<file path="src/rtl/coin_dispenser.sv">
// rtl/coin_dispenser.sv - coin dispenser sequencer
// Ejects quarters, then dimes, then nickels with ack handshake, inter-coin gap and ack timeout.
module coin_dispenser #(
    parameter int GAP_CYCLES  = 2,
    parameter int ACK_TIMEOUT = 255
) (
    input  logic       clk,
    input  logic       reset,
    input  logic       start,
    input  logic [3:0] q_cnt,
    input  logic [3:0] d_cnt,
    input  logic [3:0] n_cnt,
    input  logic       eject_ack,
    output logic       busy,
    output logic       eject_q,
    output logic       eject_d,
    output logic       eject_n,
    output logic       done,
    output logic       fault,
    output logic [7:0] dispensed_cents
);

    typedef enum logic [2:0] {
        S_IDLE,
        S_EJECT,
        S_GAP,
        S_DONE,
        S_FAULT
    } state_t;

    localparam logic [3:0] GAP_LAST = 4'(GAP_CYCLES - 1);
    localparam logic [7:0] TMO_LAST = 8'(ACK_TIMEOUT - 1);

    state_t     r_state;
    state_t     w_next;
    logic [3:0] r_q;
    logic [3:0] r_d;
    logic [3:0] r_n;
    logic [7:0] r_cents;
    logic [7:0] r_tmo;
    logic [3:0] r_gap;

    logic [3:0] w_q_in;
    logic [3:0] w_d_in;
    logic [3:0] w_n_in;
    logic       w_any_in;
    logic       w_any_left;
    logic       w_sel_q;
    logic       w_sel_d;
    logic       w_sel_n;
    logic [7:0] w_coin_value;
    logic [8:0] w_sum;
    logic [7:0] w_cents_next;
    logic       w_gap_last;
    logic       w_tmo_last;

    logic       w_busy;
    logic       w_eject_q;
    logic       w_eject_d;
    logic       w_eject_n;
    logic       w_done;
    logic       w_fault;

    // Counts above 9 (including the upstream blank code 4'b1010) mean "none".
    assign w_q_in   = (q_cnt > 4'd9) ? 4'd0 : q_cnt;
    assign w_d_in   = (d_cnt > 4'd9) ? 4'd0 : d_cnt;
    assign w_n_in   = (n_cnt > 4'd9) ? 4'd0 : n_cnt;
    assign w_any_in = (w_q_in != 4'd0) || (w_d_in != 4'd0) || (w_n_in != 4'd0);

    assign w_any_left = (r_q != 4'd0) || (r_d != 4'd0) || (r_n != 4'd0);
    assign w_sel_q    = (r_q != 4'd0);
    assign w_sel_d    = (r_q == 4'd0) && (r_d != 4'd0);
    assign w_sel_n    = (r_q == 4'd0) && (r_d == 4'd0) && (r_n != 4'd0);

    always_comb begin
        w_coin_value = 8'd0;
        if (w_sel_q) begin
            w_coin_value = 8'd25;
        end else if (w_sel_d) begin
            w_coin_value = 8'd10;
        end else if (w_sel_n) begin
            w_coin_value = 8'd5;
        end
    end

    assign w_sum        = {1'b0, r_cents} + {1'b0, w_coin_value};
    assign w_cents_next = w_sum[8] ? 8'hFF : w_sum[7:0];
    assign w_gap_last   = (r_gap == GAP_LAST);
    assign w_tmo_last   = (r_tmo == TMO_LAST);

    always_ff @(posedge clk or posedge reset) begin
        if (reset) begin
            r_state <= S_IDLE;
        end else begin
            r_state <= w_next;
        end
    end

    always_comb begin
        w_next    = r_state;
        w_busy    = 1'b1;
        w_eject_q = 1'b0;
        w_eject_d = 1'b0;
        w_eject_n = 1'b0;
        w_done    = 1'b0;
        w_fault   = 1'b0;
        case (r_state)
            S_IDLE: begin
                w_busy = 1'b0;
                if (start) begin
                    w_next = w_any_in ? S_EJECT : S_DONE;
                end
            end
            S_EJECT: begin
                w_eject_q = w_sel_q;
                w_eject_d = w_sel_d;
                w_eject_n = w_sel_n;
                // An ack arriving on the last allowed cycle still counts.
                if (eject_ack) begin
                    w_next = S_GAP;
                end else if (w_tmo_last) begin
                    w_next = S_FAULT;
                end
            end
            S_GAP: begin
                if (w_gap_last) begin
                    w_next = w_any_left ? S_EJECT : S_DONE;
                end
            end
            S_DONE: begin
                w_done = 1'b1;
                w_next = S_IDLE;
            end
            S_FAULT: begin
                w_fault = 1'b1;
            end
            default: begin
                w_next = S_IDLE;
            end
        endcase
    end

    always_ff @(posedge clk or posedge reset) begin
        if (reset) begin
            r_q     <= 4'd0;
            r_d     <= 4'd0;
            r_n     <= 4'd0;
            r_cents <= 8'd0;
            r_tmo   <= 8'd0;
            r_gap   <= 4'd0;
        end else begin
            case (r_state)
                S_IDLE: begin
                    if (start) begin
                        r_q     <= w_q_in;
                        r_d     <= w_d_in;
                        r_n     <= w_n_in;
                        r_cents <= 8'd0;
                        r_tmo   <= 8'd0;
                    end
                end
                S_EJECT: begin
                    if (eject_ack) begin
                        if (w_sel_q) begin
                            r_q <= r_q - 4'd1;
                        end else if (w_sel_d) begin
                            r_d <= r_d - 4'd1;
                        end else if (w_sel_n) begin
                            r_n <= r_n - 4'd1;
                        end
                        r_cents <= w_cents_next;
                        r_gap   <= 4'd0;
                    end else begin
                        r_tmo <= r_tmo + 8'd1;
                    end
                end
                S_GAP: begin
                    if (w_gap_last) begin
                        r_tmo <= 8'd0;
                    end else begin
                        r_gap <= r_gap + 4'd1;
                    end
                end
                default: begin
                end
            endcase
        end
    end

    assign busy            = w_busy;
    assign eject_q         = w_eject_q;
    assign eject_d         = w_eject_d;
    assign eject_n         = w_eject_n;
    assign done            = w_done;
    assign fault           = w_fault;
    assign dispensed_cents = r_cents;

endmodule

</file>
<file path="config.mk">
export PLATFORM = asap7
export DESIGN_NAME = coin_dispenser
export DESIGN_NICKNAME = d
export VERILOG_FILES = /design/src/rtl/coin_dispenser.sv
export SDC_FILE = /design/constraint.sdc
export NUM_CORES = 1
export LEC_CHECK = 0
export BUFFER_PORTS_ARGS = -buffer_cell BUFx2_ASAP7_75t_R
export CORE_ASPECT_RATIO = 1.25
export CORE_MARGIN = 1
export CORE_UTILIZATION = 55
export CORNER = TC
export CTS_BUF_LIST = BUFx8_ASAP7_75t_R
export CTS_CLUSTER_SIZE = 8
export DETAILED_ROUTE_END_ITERATION = 10
export GPL_ROUTABILITY_DRIVEN = 0
export PLACE_DENSITY = 0.77
export SETUP_SLACK_MARGIN = 40.0
export SYNTH_ARGS = -nofsm -noshare
export SYNTH_HDL_FRONTEND = slang
export SYNTH_SLANG_ARGS = --single-unit
</file>
<file path="constraint.sdc">
# times in ps, capacitances in fF
create_clock -name clk -period 1220 [get_ports clk]
set_input_delay 0 -clock clk [delete_from_list [all_inputs] [get_ports clk]]
set_output_delay 0 -clock clk [all_outputs]
set_load 1 [all_outputs]
</file>
-- After elaboration in Yosys (flattened, before gate mapping)
Cells that the tools add are included.
- mux-type cells: 44
- $add $sub $neg: 6
- bitwise operators: 1
- reduce and logical (&&, ||, !) cells: 26
- magnitude comparators: 3
- equal/unequal tests: 17
- operators with widths (kind ; number):
    $mux W4 ; 18
    $mux W8 ; 5
    $pmux W4 S2 ; 4
    $pmux W8 S3 ; 1
    $reduce_bool A4 Y1 ; 6
    $ne A2 B2 Y1 const B ; 10
    $pmux W8 S2 ; 1
    $mux W3 ; 5
    $gt A4 B4 Y1 const B ; 3
    $pmux W3 S4 ; 1
    $reduce_and A4 Y1 ; 3
    $sub A4 B1 Y4 const B ; 3
    $add A8 B8 Y9 ; 1
    $add A8 B1 Y8 const B ; 1
    $eq A8 B8 Y1 const B ; 1
    $logic_not A4 Y1 ; 2
    $eq A3 B2 Y1 const B ; 2
    $mux W1 ; 6
    $reduce_and A3 Y1 ; 2
    $reduce_and A6 Y1 ; 1
    $mux W5 ; 1
    $reduce_and A5 Y1 ; 1
    $add A4 B1 Y4 const B ; 1
    $eq A4 B1 Y1 const B ; 1
    10 further kinds ; 17
- register bits: 35
- output and inout bits: 14
- word-level logic and storage cells: 104
- bits of input ports: 16

-- Depth between registers and ports, before layout
Gate-level depths: netlist of run 1.
- word-level depth: 10
- depth in mapped cells: 12
- mapped depth without buffers: 11

-- Worst setup path after synthesis of run 1
No wires, ideal clock.
- path type: reg-to-reg
- from: reg r_n[0]
- to: reg r_cents[4], in the netlist dispensed_cents[4]
- library setup time: 27.9 ps
- setup slack: 791.7 ps
- period minus slack after synthesis: 428.3 ps
- path buffers: 0
- data required time: 1192.1 ps
- cell stages (with the launch flop): 12
- data arrival time: 400.3 ps
- cell sequence: DFFASRHQNx1 > AND4x1 > OR5x1 > AND2x2 > NOR2x1 > FAx1 > OR2x2 > AO21x1 > AND4x2 > XNOR2x2 > AO21x1 > AOI221x1
- cells in the longest elaborated chain, start to end: 9
- RTL lines (element ; line ; text):
    start: declaration ; 38 ; logic [3:0] r_n;
    start signal: assignment ; 157 ; r_n <= w_n_in;
    start signal: assignment ; 169 ; r_n <= r_n - 4'd1;
    $reduce_bool A4 Y1 ; 73 ; assign w_sel_n = (r_q == 4'd0) && (r_d == 4'd0) && (r_n != 4'd0);
    $logic_and A1 B1 Y1 ; 73 ;
    $mux W3 ; 81 ; end else if (w_sel_n) begin
    $mux W4 ; 79 ; end else if (w_sel_d) begin
    $mux W5 ; 77 ; if (w_sel_q) begin
    $add A8 B8 Y9 ; 86 ; assign w_sum = {1'b0, r_cents} + {1'b0, w_coin_value};
    $mux W8 ; 87 ; assign w_cents_next = w_sum[8] ? 8'hFF : w_sum[7:0];
    $mux W8 ; 163 ; if (eject_ack) begin
    $pmux W8 S2 ; 152 ; case (r_state)
    end signal: assignment ; 171 ; r_cents <= w_cents_next;
    end: declaration ; 39 ; logic [7:0] r_cents;
No other way between the ends. The select of a mux whose other input is x is not followed.
A chain may end at the register's enable or synchronous reset.

-- Worst setup path after layout of run 1
Same ends and word-level chain as after synthesis.

==> metrics.md, run 1 <==
| Metric | Value |
|---|---|
| Avg Inst Size Synth | 0.1302 um^2 |
| Remaining DRCs | 0 |
| R2R depth | 11 |
| Synth unique cells | 37 |
| Chip Height | 11.23 um |
| Num CTS Buffers | 5 |
| Clock transition at path regs | 14 ps |
| Root Buffer | BUFx8 |
| Clock Tree Buf Depth | 2 |
| Crit-path max cell delay | 80 ps |
| FMAX | 2.209 GHz |
| Period utilization | 0.3710 |
| Post-synthesis instance area | 37.49 um^2 |
| Fin. Hold Viols | 0 |
| Drt wl/cell | 1.740 um |
| Row count | 33 |
| Port buffer count | 29 |
| Yosys warnings | 1 |
| CTS sink count | 35 |
| Final WL | 724 um |
| Top cell by count, worst path | AO21x1 |
| Crit path depth | 11 |
| Ranking of synthesized cells by area | DFFASRHQNx1, AO21x1, AND3x1 |
| Overflow after GRT | 0 |
| Family with the most delay on the worst path | simple AND/OR/NAND/NOR gates |
| Ratio of cells with drive above 1 in the final layout | 0.2857 |
| Hold Crit Class | in2reg |
| Clk_skew | 3.119 ps |
| Boundary pin count | 30 |
| Min Clock Period, post-route | 452.6 ps |
| Final core utilization | 0.6624 |
| CTS tree | built |
| CP Max Fanout | 7 |
| Slowest CP cell | DFFASRHQNx1 |
| Commonest cells post-synth | DFFASRHQNx1, INVx1, AO21x1 |
| P_leak | 30.08 nW |
| Area leader, netlist | DFFASRHQNx1 |
| Final ANT Viol Nets | 0 |
| Diodes inserted | 0 |
| First-pass GRT wire length | 1216 um |
| Worst slew margin | 0.5255 |
| Clock latency on the worst-skew pair | 48 ps |
| Die X | 9.384 um |
| Hold depth | 4 |
| Area of the multi-input gates | 21.43 um^2 |
| HPWL after DPL | 548.4 um |
| VDD IR max | 0.001219 V |
| Setup tns final | 0 ps |
| Async SR Flop Fraction | 1.000 |
| Post-synthesis register bit count | 35 |
| Max_cap viols | 0 |
| Die area | 105.4 um^2 |
| Unrepaired setup endpoints after global routing | false |
| CP Launch Type | register |
| Vias | 2877 |
| Drt first-iter violations | 49 |
| Outcome | finished clean |
| Largest net degree at the start of global routing | 36 |
| Register Area | 13.27 um^2 |
| Mapped Cells | 288 |
| Drt first pass iters | 2 |
| CP Class | reg2reg |
| Area growth, synth to finish | 15.64% |
| CP cell instances | AND4x1 -> OR5x1 -> AND2x2 -> NOR2x1 -> FAx1 -> OR2x2 -> AO21x1 -> AND4x2 -> XNOR2x2 -> AO21x1 -> AOI221x1 |
| Starting Density | 0.5729 |
| GRT Total Usage | 0.08850 |
| Slew Limit Fails | 0 |
| Core ar. | 65.44 um^2 |
| P per Cell Area | 4866 nW/um^2 |
| Fill cell count | 367 |
| Seq/Total Area, Yosys | 0.3539 |
| WP data required | 1246 ps |
| Final setup viols | 0 |
| Most frequent cell after synthesis | DFFASRHQNx1 |
| Via-to-Cell Ratio | 6.916 |
| CP Buf/Inv Count | 0 |
| WP data arrival | 478 ps |
| Vias in the first global route | 2641 |
| H-tree levels | 2 |
| CP Capture Type | register |
| Ys flop type | DFFASRHQNx1 |
| Final nets | 367 |
| Share of the synthesized area in the top cell type | 0.3539 |
| Slew @ Worst Pin | 151.9 ps |
-- layer usage --
metal | GRT usage | routed length [um]
M2 | 0.1803 | 248
M3 | 0.2004 | 393
M4 | 0.02176 | 59
M5 | 0.02437 | 23
M6 | 0 | 0
M7 | 0 | 0
-- what timing repair did --
| item | 4_1_cts | 5_1_grt |
|---|---|---|
| setup buffers | 0 | 0 |
| endpoints found under the hold margin | 41 | 0 |
| hold buffers | 7 | 0 |
| resized for setup | 0 | 0 |
-- where the power goes --
part	leakage (nW)	internal [mW]	switching (mW)	total (mW)
clock network	1.48	0.0169	0.0117	0.0286
logic	23.0	0.0533	0.0631	0.116
registers	5.61	0.0470	0.0190	0.0659
-- worst register-to-register path, stage by stage, from the launching register on --
cell and delay (ps):
DFFASRHQNx1 80, AND4x1 51, OR5x1 44, AND2x2 32
NOR2x1 17, FAx1 44, OR2x2 32, AO21x1 15
AND4x2 40, XNOR2x2 39, AO21x1 22, AOI221x1 15
-- sequential cells by signal, summed over array words and instances (netlist names) --
signal,count
r_q,4
r_state,3
r_tmo,8
r_gap,4
r_n,4
dispensed_cents,8
r_d,4
-- layout make-up --
type | count | area share
Clock buffer | 6 | 0.02422
Clock inverter | 1 | 0.001345
Inverter | 31 | 0.03162
Multi-Input combinational cell | 205 | 0.4945
Sequential cell | 35 | 0.3061
Tap cell | 66 | 0.04440
Tie cell | 35 | 0.03532
Timing Repair Buffer | 37 | 0.06256
-- cell families after synthesis --
kind of cell,share of synthesized area
other cells,0.001167
flops,0.3539
simple gates,0.2765
fa+ha+maj,0.005445
buf+inv,0.07312
xor+xnor,0.04278
compound gates,0.2470
-- stage by stage --
step	hold WS (ps)	instances	setup WS [ps]	total power [mW]	instance area (um^2)
finish	1.080	416	767.4	0.2109	43.35
global route	2.359	416	753.3	0.2191	43.35
CTS	1.170	416	770.6	0.2109	43.35
detailed placement	43.31	402	770.3	0.1820	41.73
global placement	42.70	402	776.5	0.1806	41.73
floorplan	15.30	322	791.7	0.1706	38.97
-- cells in the final DEF, fill, tap and decap left out, types with 7 or more instances in the layout --
cell type,synthesis,layout
OR3x1,18,18
INVx1,30,30
OA21x2,8,8
AND2x2,16,16
AO21x1,29,29
AND4x1,7,7
OAI21x1,15,15
AND3x1,20,20
XNOR2x2,10,10
NOR2x1,15,15
DFFASRHQNx1,35,35
AOI21x1,7,7
NAND2x1,16,16
BUFx2,10,36
TIEHIx1,1,35
-- worst paths after layout --
kind / start / end / slack (ps)
hold reg to reg: r_n[2]$_DFFE_PP0P_ / r_n[2]$_DFFE_PP0P_ / 59
setup / recovery: r_n[0]$_DFFE_PP0P_ / dispensed_cents[4]$_DFFE_PP0P_ / 767
hold / removal: n_cnt[1] / r_n[1]$_DFFE_PP0P_ / 1
setup reg to reg: r_n[0]$_DFFE_PP0P_ / dispensed_cents[4]$_DFFE_PP0P_ / 767
min in group asynchronous: reset / r_tmo[6]$_DFFE_PP0P_ / 4
max in group asynchronous: reset / r_gap[1]$_DFFE_PP0P_ / 1185
(Power assumes the default switching activity.)
==> run 2: changes to the inputs <==
--- a/config.mk
+++ b/config.mk
@@ -5,6 +5,7 @@
 export SDC_FILE = /design/constraint.sdc
 export NUM_CORES = 1
 export LEC_CHECK = 0
+export ABC_AREA = 1
 export BUFFER_PORTS_ARGS = -buffer_cell BUFx2_ASAP7_75t_R
 export CORE_ASPECT_RATIO = 1.25
 export CORE_MARGIN = 1
@@ -14,7 +15,7 @@
 export CTS_CLUSTER_SIZE = 8
 export DETAILED_ROUTE_END_ITERATION = 10
 export GPL_ROUTABILITY_DRIVEN = 0
-export PLACE_DENSITY = 0.77
+export PLACE_DENSITY = 0.8
 export SETUP_SLACK_MARGIN = 40.0
 export SYNTH_ARGS = -nofsm -noshare
 export SYNTH_HDL_FRONTEND = slang
==> constraint.sdc (replaced) <==
# times in ps, capacitances in fF
create_clock -name clk -period 380 [get_ports clk]
set_input_delay 0 -clock clk [delete_from_list [all_inputs] [get_ports clk]]
set_output_delay 0 -clock clk [all_outputs]
set_load 1 [all_outputs]
==> run 2 against run 1 <==
  * Register-to-register slack lost 720 ps
  * Combinational power increased to 3.9 times the previous value
  * Critical path depth up 1
  * Largest cell class unchanged
==> metrics.md, run 2 <==
| Metric | Value |
|---|---|
| Outcome | finished clean |
| Final nets | 404 |
| Post-synthesis simple-gate area fraction | 0.2445 |
| Area growth, synth to finish | 24.84% |
| CP cell instances | NAND2x2 -> NOR2x2 -> BUFx6f -> OAI21x1 -> INVx2 -> FAx1 -> NOR3x1 -> BUFx3 -> AOI21x1 -> XOR2x2 -> OAI21x1 -> NAND2x1 |
| Root Buffer | BUFx8 |
| Seq/Total Area, Yosys | 0.3588 |
| Via-to-Cell Ratio | 6.220 |
| Dpl ws | 24.66 ps |
| P per Cell Area | 15730 nW/um^2 |
| Sw Pwr | 0.3214 mW |
| Port buffer count | 29 |
| Core ar. | 64.95 um^2 |
| Post-synthesis compound-gate area fraction | 0.2535 |
| Die X | 9.333 um |
| Area of the multi-input gates | 20.70 um^2 |
| Crit-path max cell delay | 69 ps |
| WP data required | 411 ps |
| Vias | 2824 |
| Slowest CP cell | DFFASRHQNx1 |
| Worst slew margin | 0.6600 |
| Die area | 104.2 um^2 |
| Most frequent cell after synthesis | INVx1 |
| Family with the most delay on the worst path | simple AND/OR/NAND/NOR gates |
| Clock Tree Buf Depth | 2 |
| Final WL | 721 um |
| VDD IR max | 0.003474 V |
| R2R Path Start | r_q[0]$_DFFE_PP0P_ |
| Top cell by count, worst path | OAI21x1 |
| P_leak | 33.25 nW |
| Pint | 0.4045 mW |
| Row count | 33 |
| Min Clock Period, post-route | 337.1 ps |
| CP Class | reg2reg |
| Largest family of logic cells by synthesized area | compound AO/OA/AOI/OAI gates |
| CP Max Fanout | 3 |
| Post-synthesis register bit count | 35 |
| GRT Max-Usage Layer | M3 |
| Flop2flop setup slack | 43 ps |
| Fin. Hold Viols | 0 |
| H-tree levels | 2 |
| GR Layer Usage M2 | 0.1700 |
| Post-synthesis instance area | 36.98 um^2 |
| Period utilization | 0.8870 |
| Clk_skew | 2.263 ps |
| Mapped Cells | 288 |
| Register Area | 13.27 um^2 |
| Adder-cell share of the synthesized area | 0.005521 |
| Async SR Flop Fraction | 1.000 |
| Boundary pin count | 30 |
| Slew Limit Fails | 0 |
| Unrepaired setup endpoints after global routing | false |
| Hold Crit Class | in2async |
| Starting Density | 0.5692 |
| Setup tns final | 0 ps |
| Grt M4 use | 0.02072 |
| Drt wl/cell | 1.588 um |
| Comb power frac | 0.622 |
| Vias in the first global route | 2707 |
| Clock transition at path regs | 15 ps |
| Commonest non-fill, non-tap cells in the layout | INVx1, BUFx2, AO21x1 |
| Drt first pass iters | 2 |
| Area leader, netlist | DFFASRHQNx1 |
| FMAX | 2.967 GHz |
| Share of the synthesized area in the top cell type | 0.3588 |
| Synth unique cells | 33 |
| CTS tree | built |
| CP Launch Type | register |
| Reg-to-reg endpoint | dispensed_cents[4]$_DFFE_PP0P_ |
| GRT Total Usage | 0.08688 |
| Slew @ Worst Pin | 108.8 ps |
| First-pass GRT wire length | 1174 um |
| Ys flop type | DFFASRHQNx1 |
| Most common cell after layout, fill and taps aside | INVx1 |
| CTS sink count | 35 |
| Yosys warnings | 1 |
| Overflow after GRT | 0 |
| CP Capture Type | register |
| CP Buf/Inv Count | 3 |
| Fill cell count | 361 |
| XOR/XNOR share of the synthesized area | 0.05639 |
| Final setup viols | 0 |
| Num CTS Buffers | 5 |
| Wire length on M2 | 232 um |
| M3 wire length | 407 um |
| R2R depth | 12 |
| Clock network power share | 0.138 |
| Ratio of cells with drive above 1 in the final layout | 0.3119 |
| Largest net degree at the start of global routing | 36 |
| Final ANT Viol Nets | 0 |
| Sw frac | 0.4427 |
| Post-route setup slack | 42.94 ps |
| Chip Height | 11.17 um |
| Avg Inst Size Synth | 0.1284 um^2 |
| Commonest cells post-synth | INVx1, AO21x1, DFFASRHQNx1 |
| Ranking of synthesized cells by area | DFFASRHQNx1, AO21x1, NOR2x1 |
| M4 WL | 62 um |
| Diodes inserted | 0 |
| WP data arrival | 368 ps |
| Drt first-iter violations | 70 |
| Remaining DRCs | 0 |
| Flop pwr share | 0.240 |
| HPWL after DPL | 545.2 um |
| Clock latency on the worst-skew pair | 47 ps |
| M3 usage | 0.2044 |
| Max_cap viols | 0 |
==> run 2: cell types whose count changed after synthesis, moves of 9 or more <==
cell     previous run  this run
XOR2x2              0        12
XNOR2x2            10         1
OR3x1              18         3
INVx1              30        47
AO21x1             29        38
NOR2x1             15        25
==> run 2: layout make-up <==
cell class	instances	share of cell area
clock buffer	7	0.02653
clock inverter	1	0.0009476
inverter	53	0.05370
multi-input combinational	194	0.4485
sequential	35	0.2874
tap	66	0.04169
tie	35	0.03316
timing repair buffer	63	0.1080
==> run 2: stage by stage <==
stage	util	power [mW]	hold WS [ps]	area [um^2]	cells
global route	0.7107	0.7508	6.763	46.16	454
global placement	0.6521	0.5735	36.16	42.35	416
detailed placement	0.6521	0.5790	37.27	42.35	416
CTS	0.6920	0.6966	5.694	44.95	441
floorplan	-	0.5258	16.38	38.48	322
finish	0.7107	0.7260	4.088	46.16	454
==> run 2: worst max path at each step <==
stage | slack, ps | end | startpoint | depth (start not counted)
after global routing | 34 | dispensed_cents[4]$_DFFE_PP0P_ | r_q[0]$_DFFE_PP0P_ | 12
after global placement | 34 | dispensed_cents[2]$_DFFE_PP0P_ | r_q[1]$_DFFE_PP0P_ | 11
after CTS | 42 | dispensed_cents[1]$_DFFE_PP0P_ | r_q[2]$_DFFE_PP0P_ | 11
after detailed placement | 25 | dispensed_cents[2]$_DFFE_PP0P_ | r_q[1]$_DFFE_PP0P_ | 11
after floorplan | 34 | dispensed_cents[0]$_DFFE_PP0P_ | r_q[1]$_DFFE_PP0P_ | 11
final | 43 | dispensed_cents[4]$_DFFE_PP0P_ | r_q[0]$_DFFE_PP0P_ | 12
==> run 2: logic make-up (layout without fill, tap and decap cells) <==
logic type               count (synthesis)  count (layout)
AND/OR/NAND/NOR                         92              92
buffers and inverters                   58             124
flip-flops                              35              35
AO/OA/AOI/OAI                           88              88
other                                    1              35
adder cells (fa/ha/maj)                  1               1
XOR/XNOR                                13              13
==> run 2: worst reg2reg max path: cells and delay by family, from the launching register on <==
family | cells | stage delay, ps
simple gates | 4 | 86
flops | 1 | 69
xor+xnor | 1 | 25
fa+ha+maj | 1 | 37
buf+inv | 3 | 67
compound gates | 3 | 37
==> run 2: metal layers <==
metal,vias to the layer above,share of wire
M1,1110,-
M2,1540,0.32
M3,153,0.56
M4,21,0.086
M5,0,0.025
M6,0,0
M7,-,0
==> run 2: repair_timing <==
action	in CTS	in global routing
pin swaps	3	13
hold buffers	11	0
endpoints found under the hold margin	44	0
resized for setup	0	1
setup endpoints to repair	6	6
setup buffers	6	13
==> run 2: power groups by stage <==
| stage | Clock, mW | Combinational [mW] | Sequential [mW] |
|---|---|---|---|
| 2_1_floorplan | 0 | 0.352 | 0.174 |
| 3_3_place_gp | 0 | 0.395 | 0.178 |
| 3_5_place_dp | 0 | 0.400 | 0.179 |
| 4_1_cts | 0.101 | 0.421 | 0.174 |
| 5_1_grt | 0.105 | 0.470 | 0.176 |
| 6_report | 0.100 | 0.451 | 0.174 |
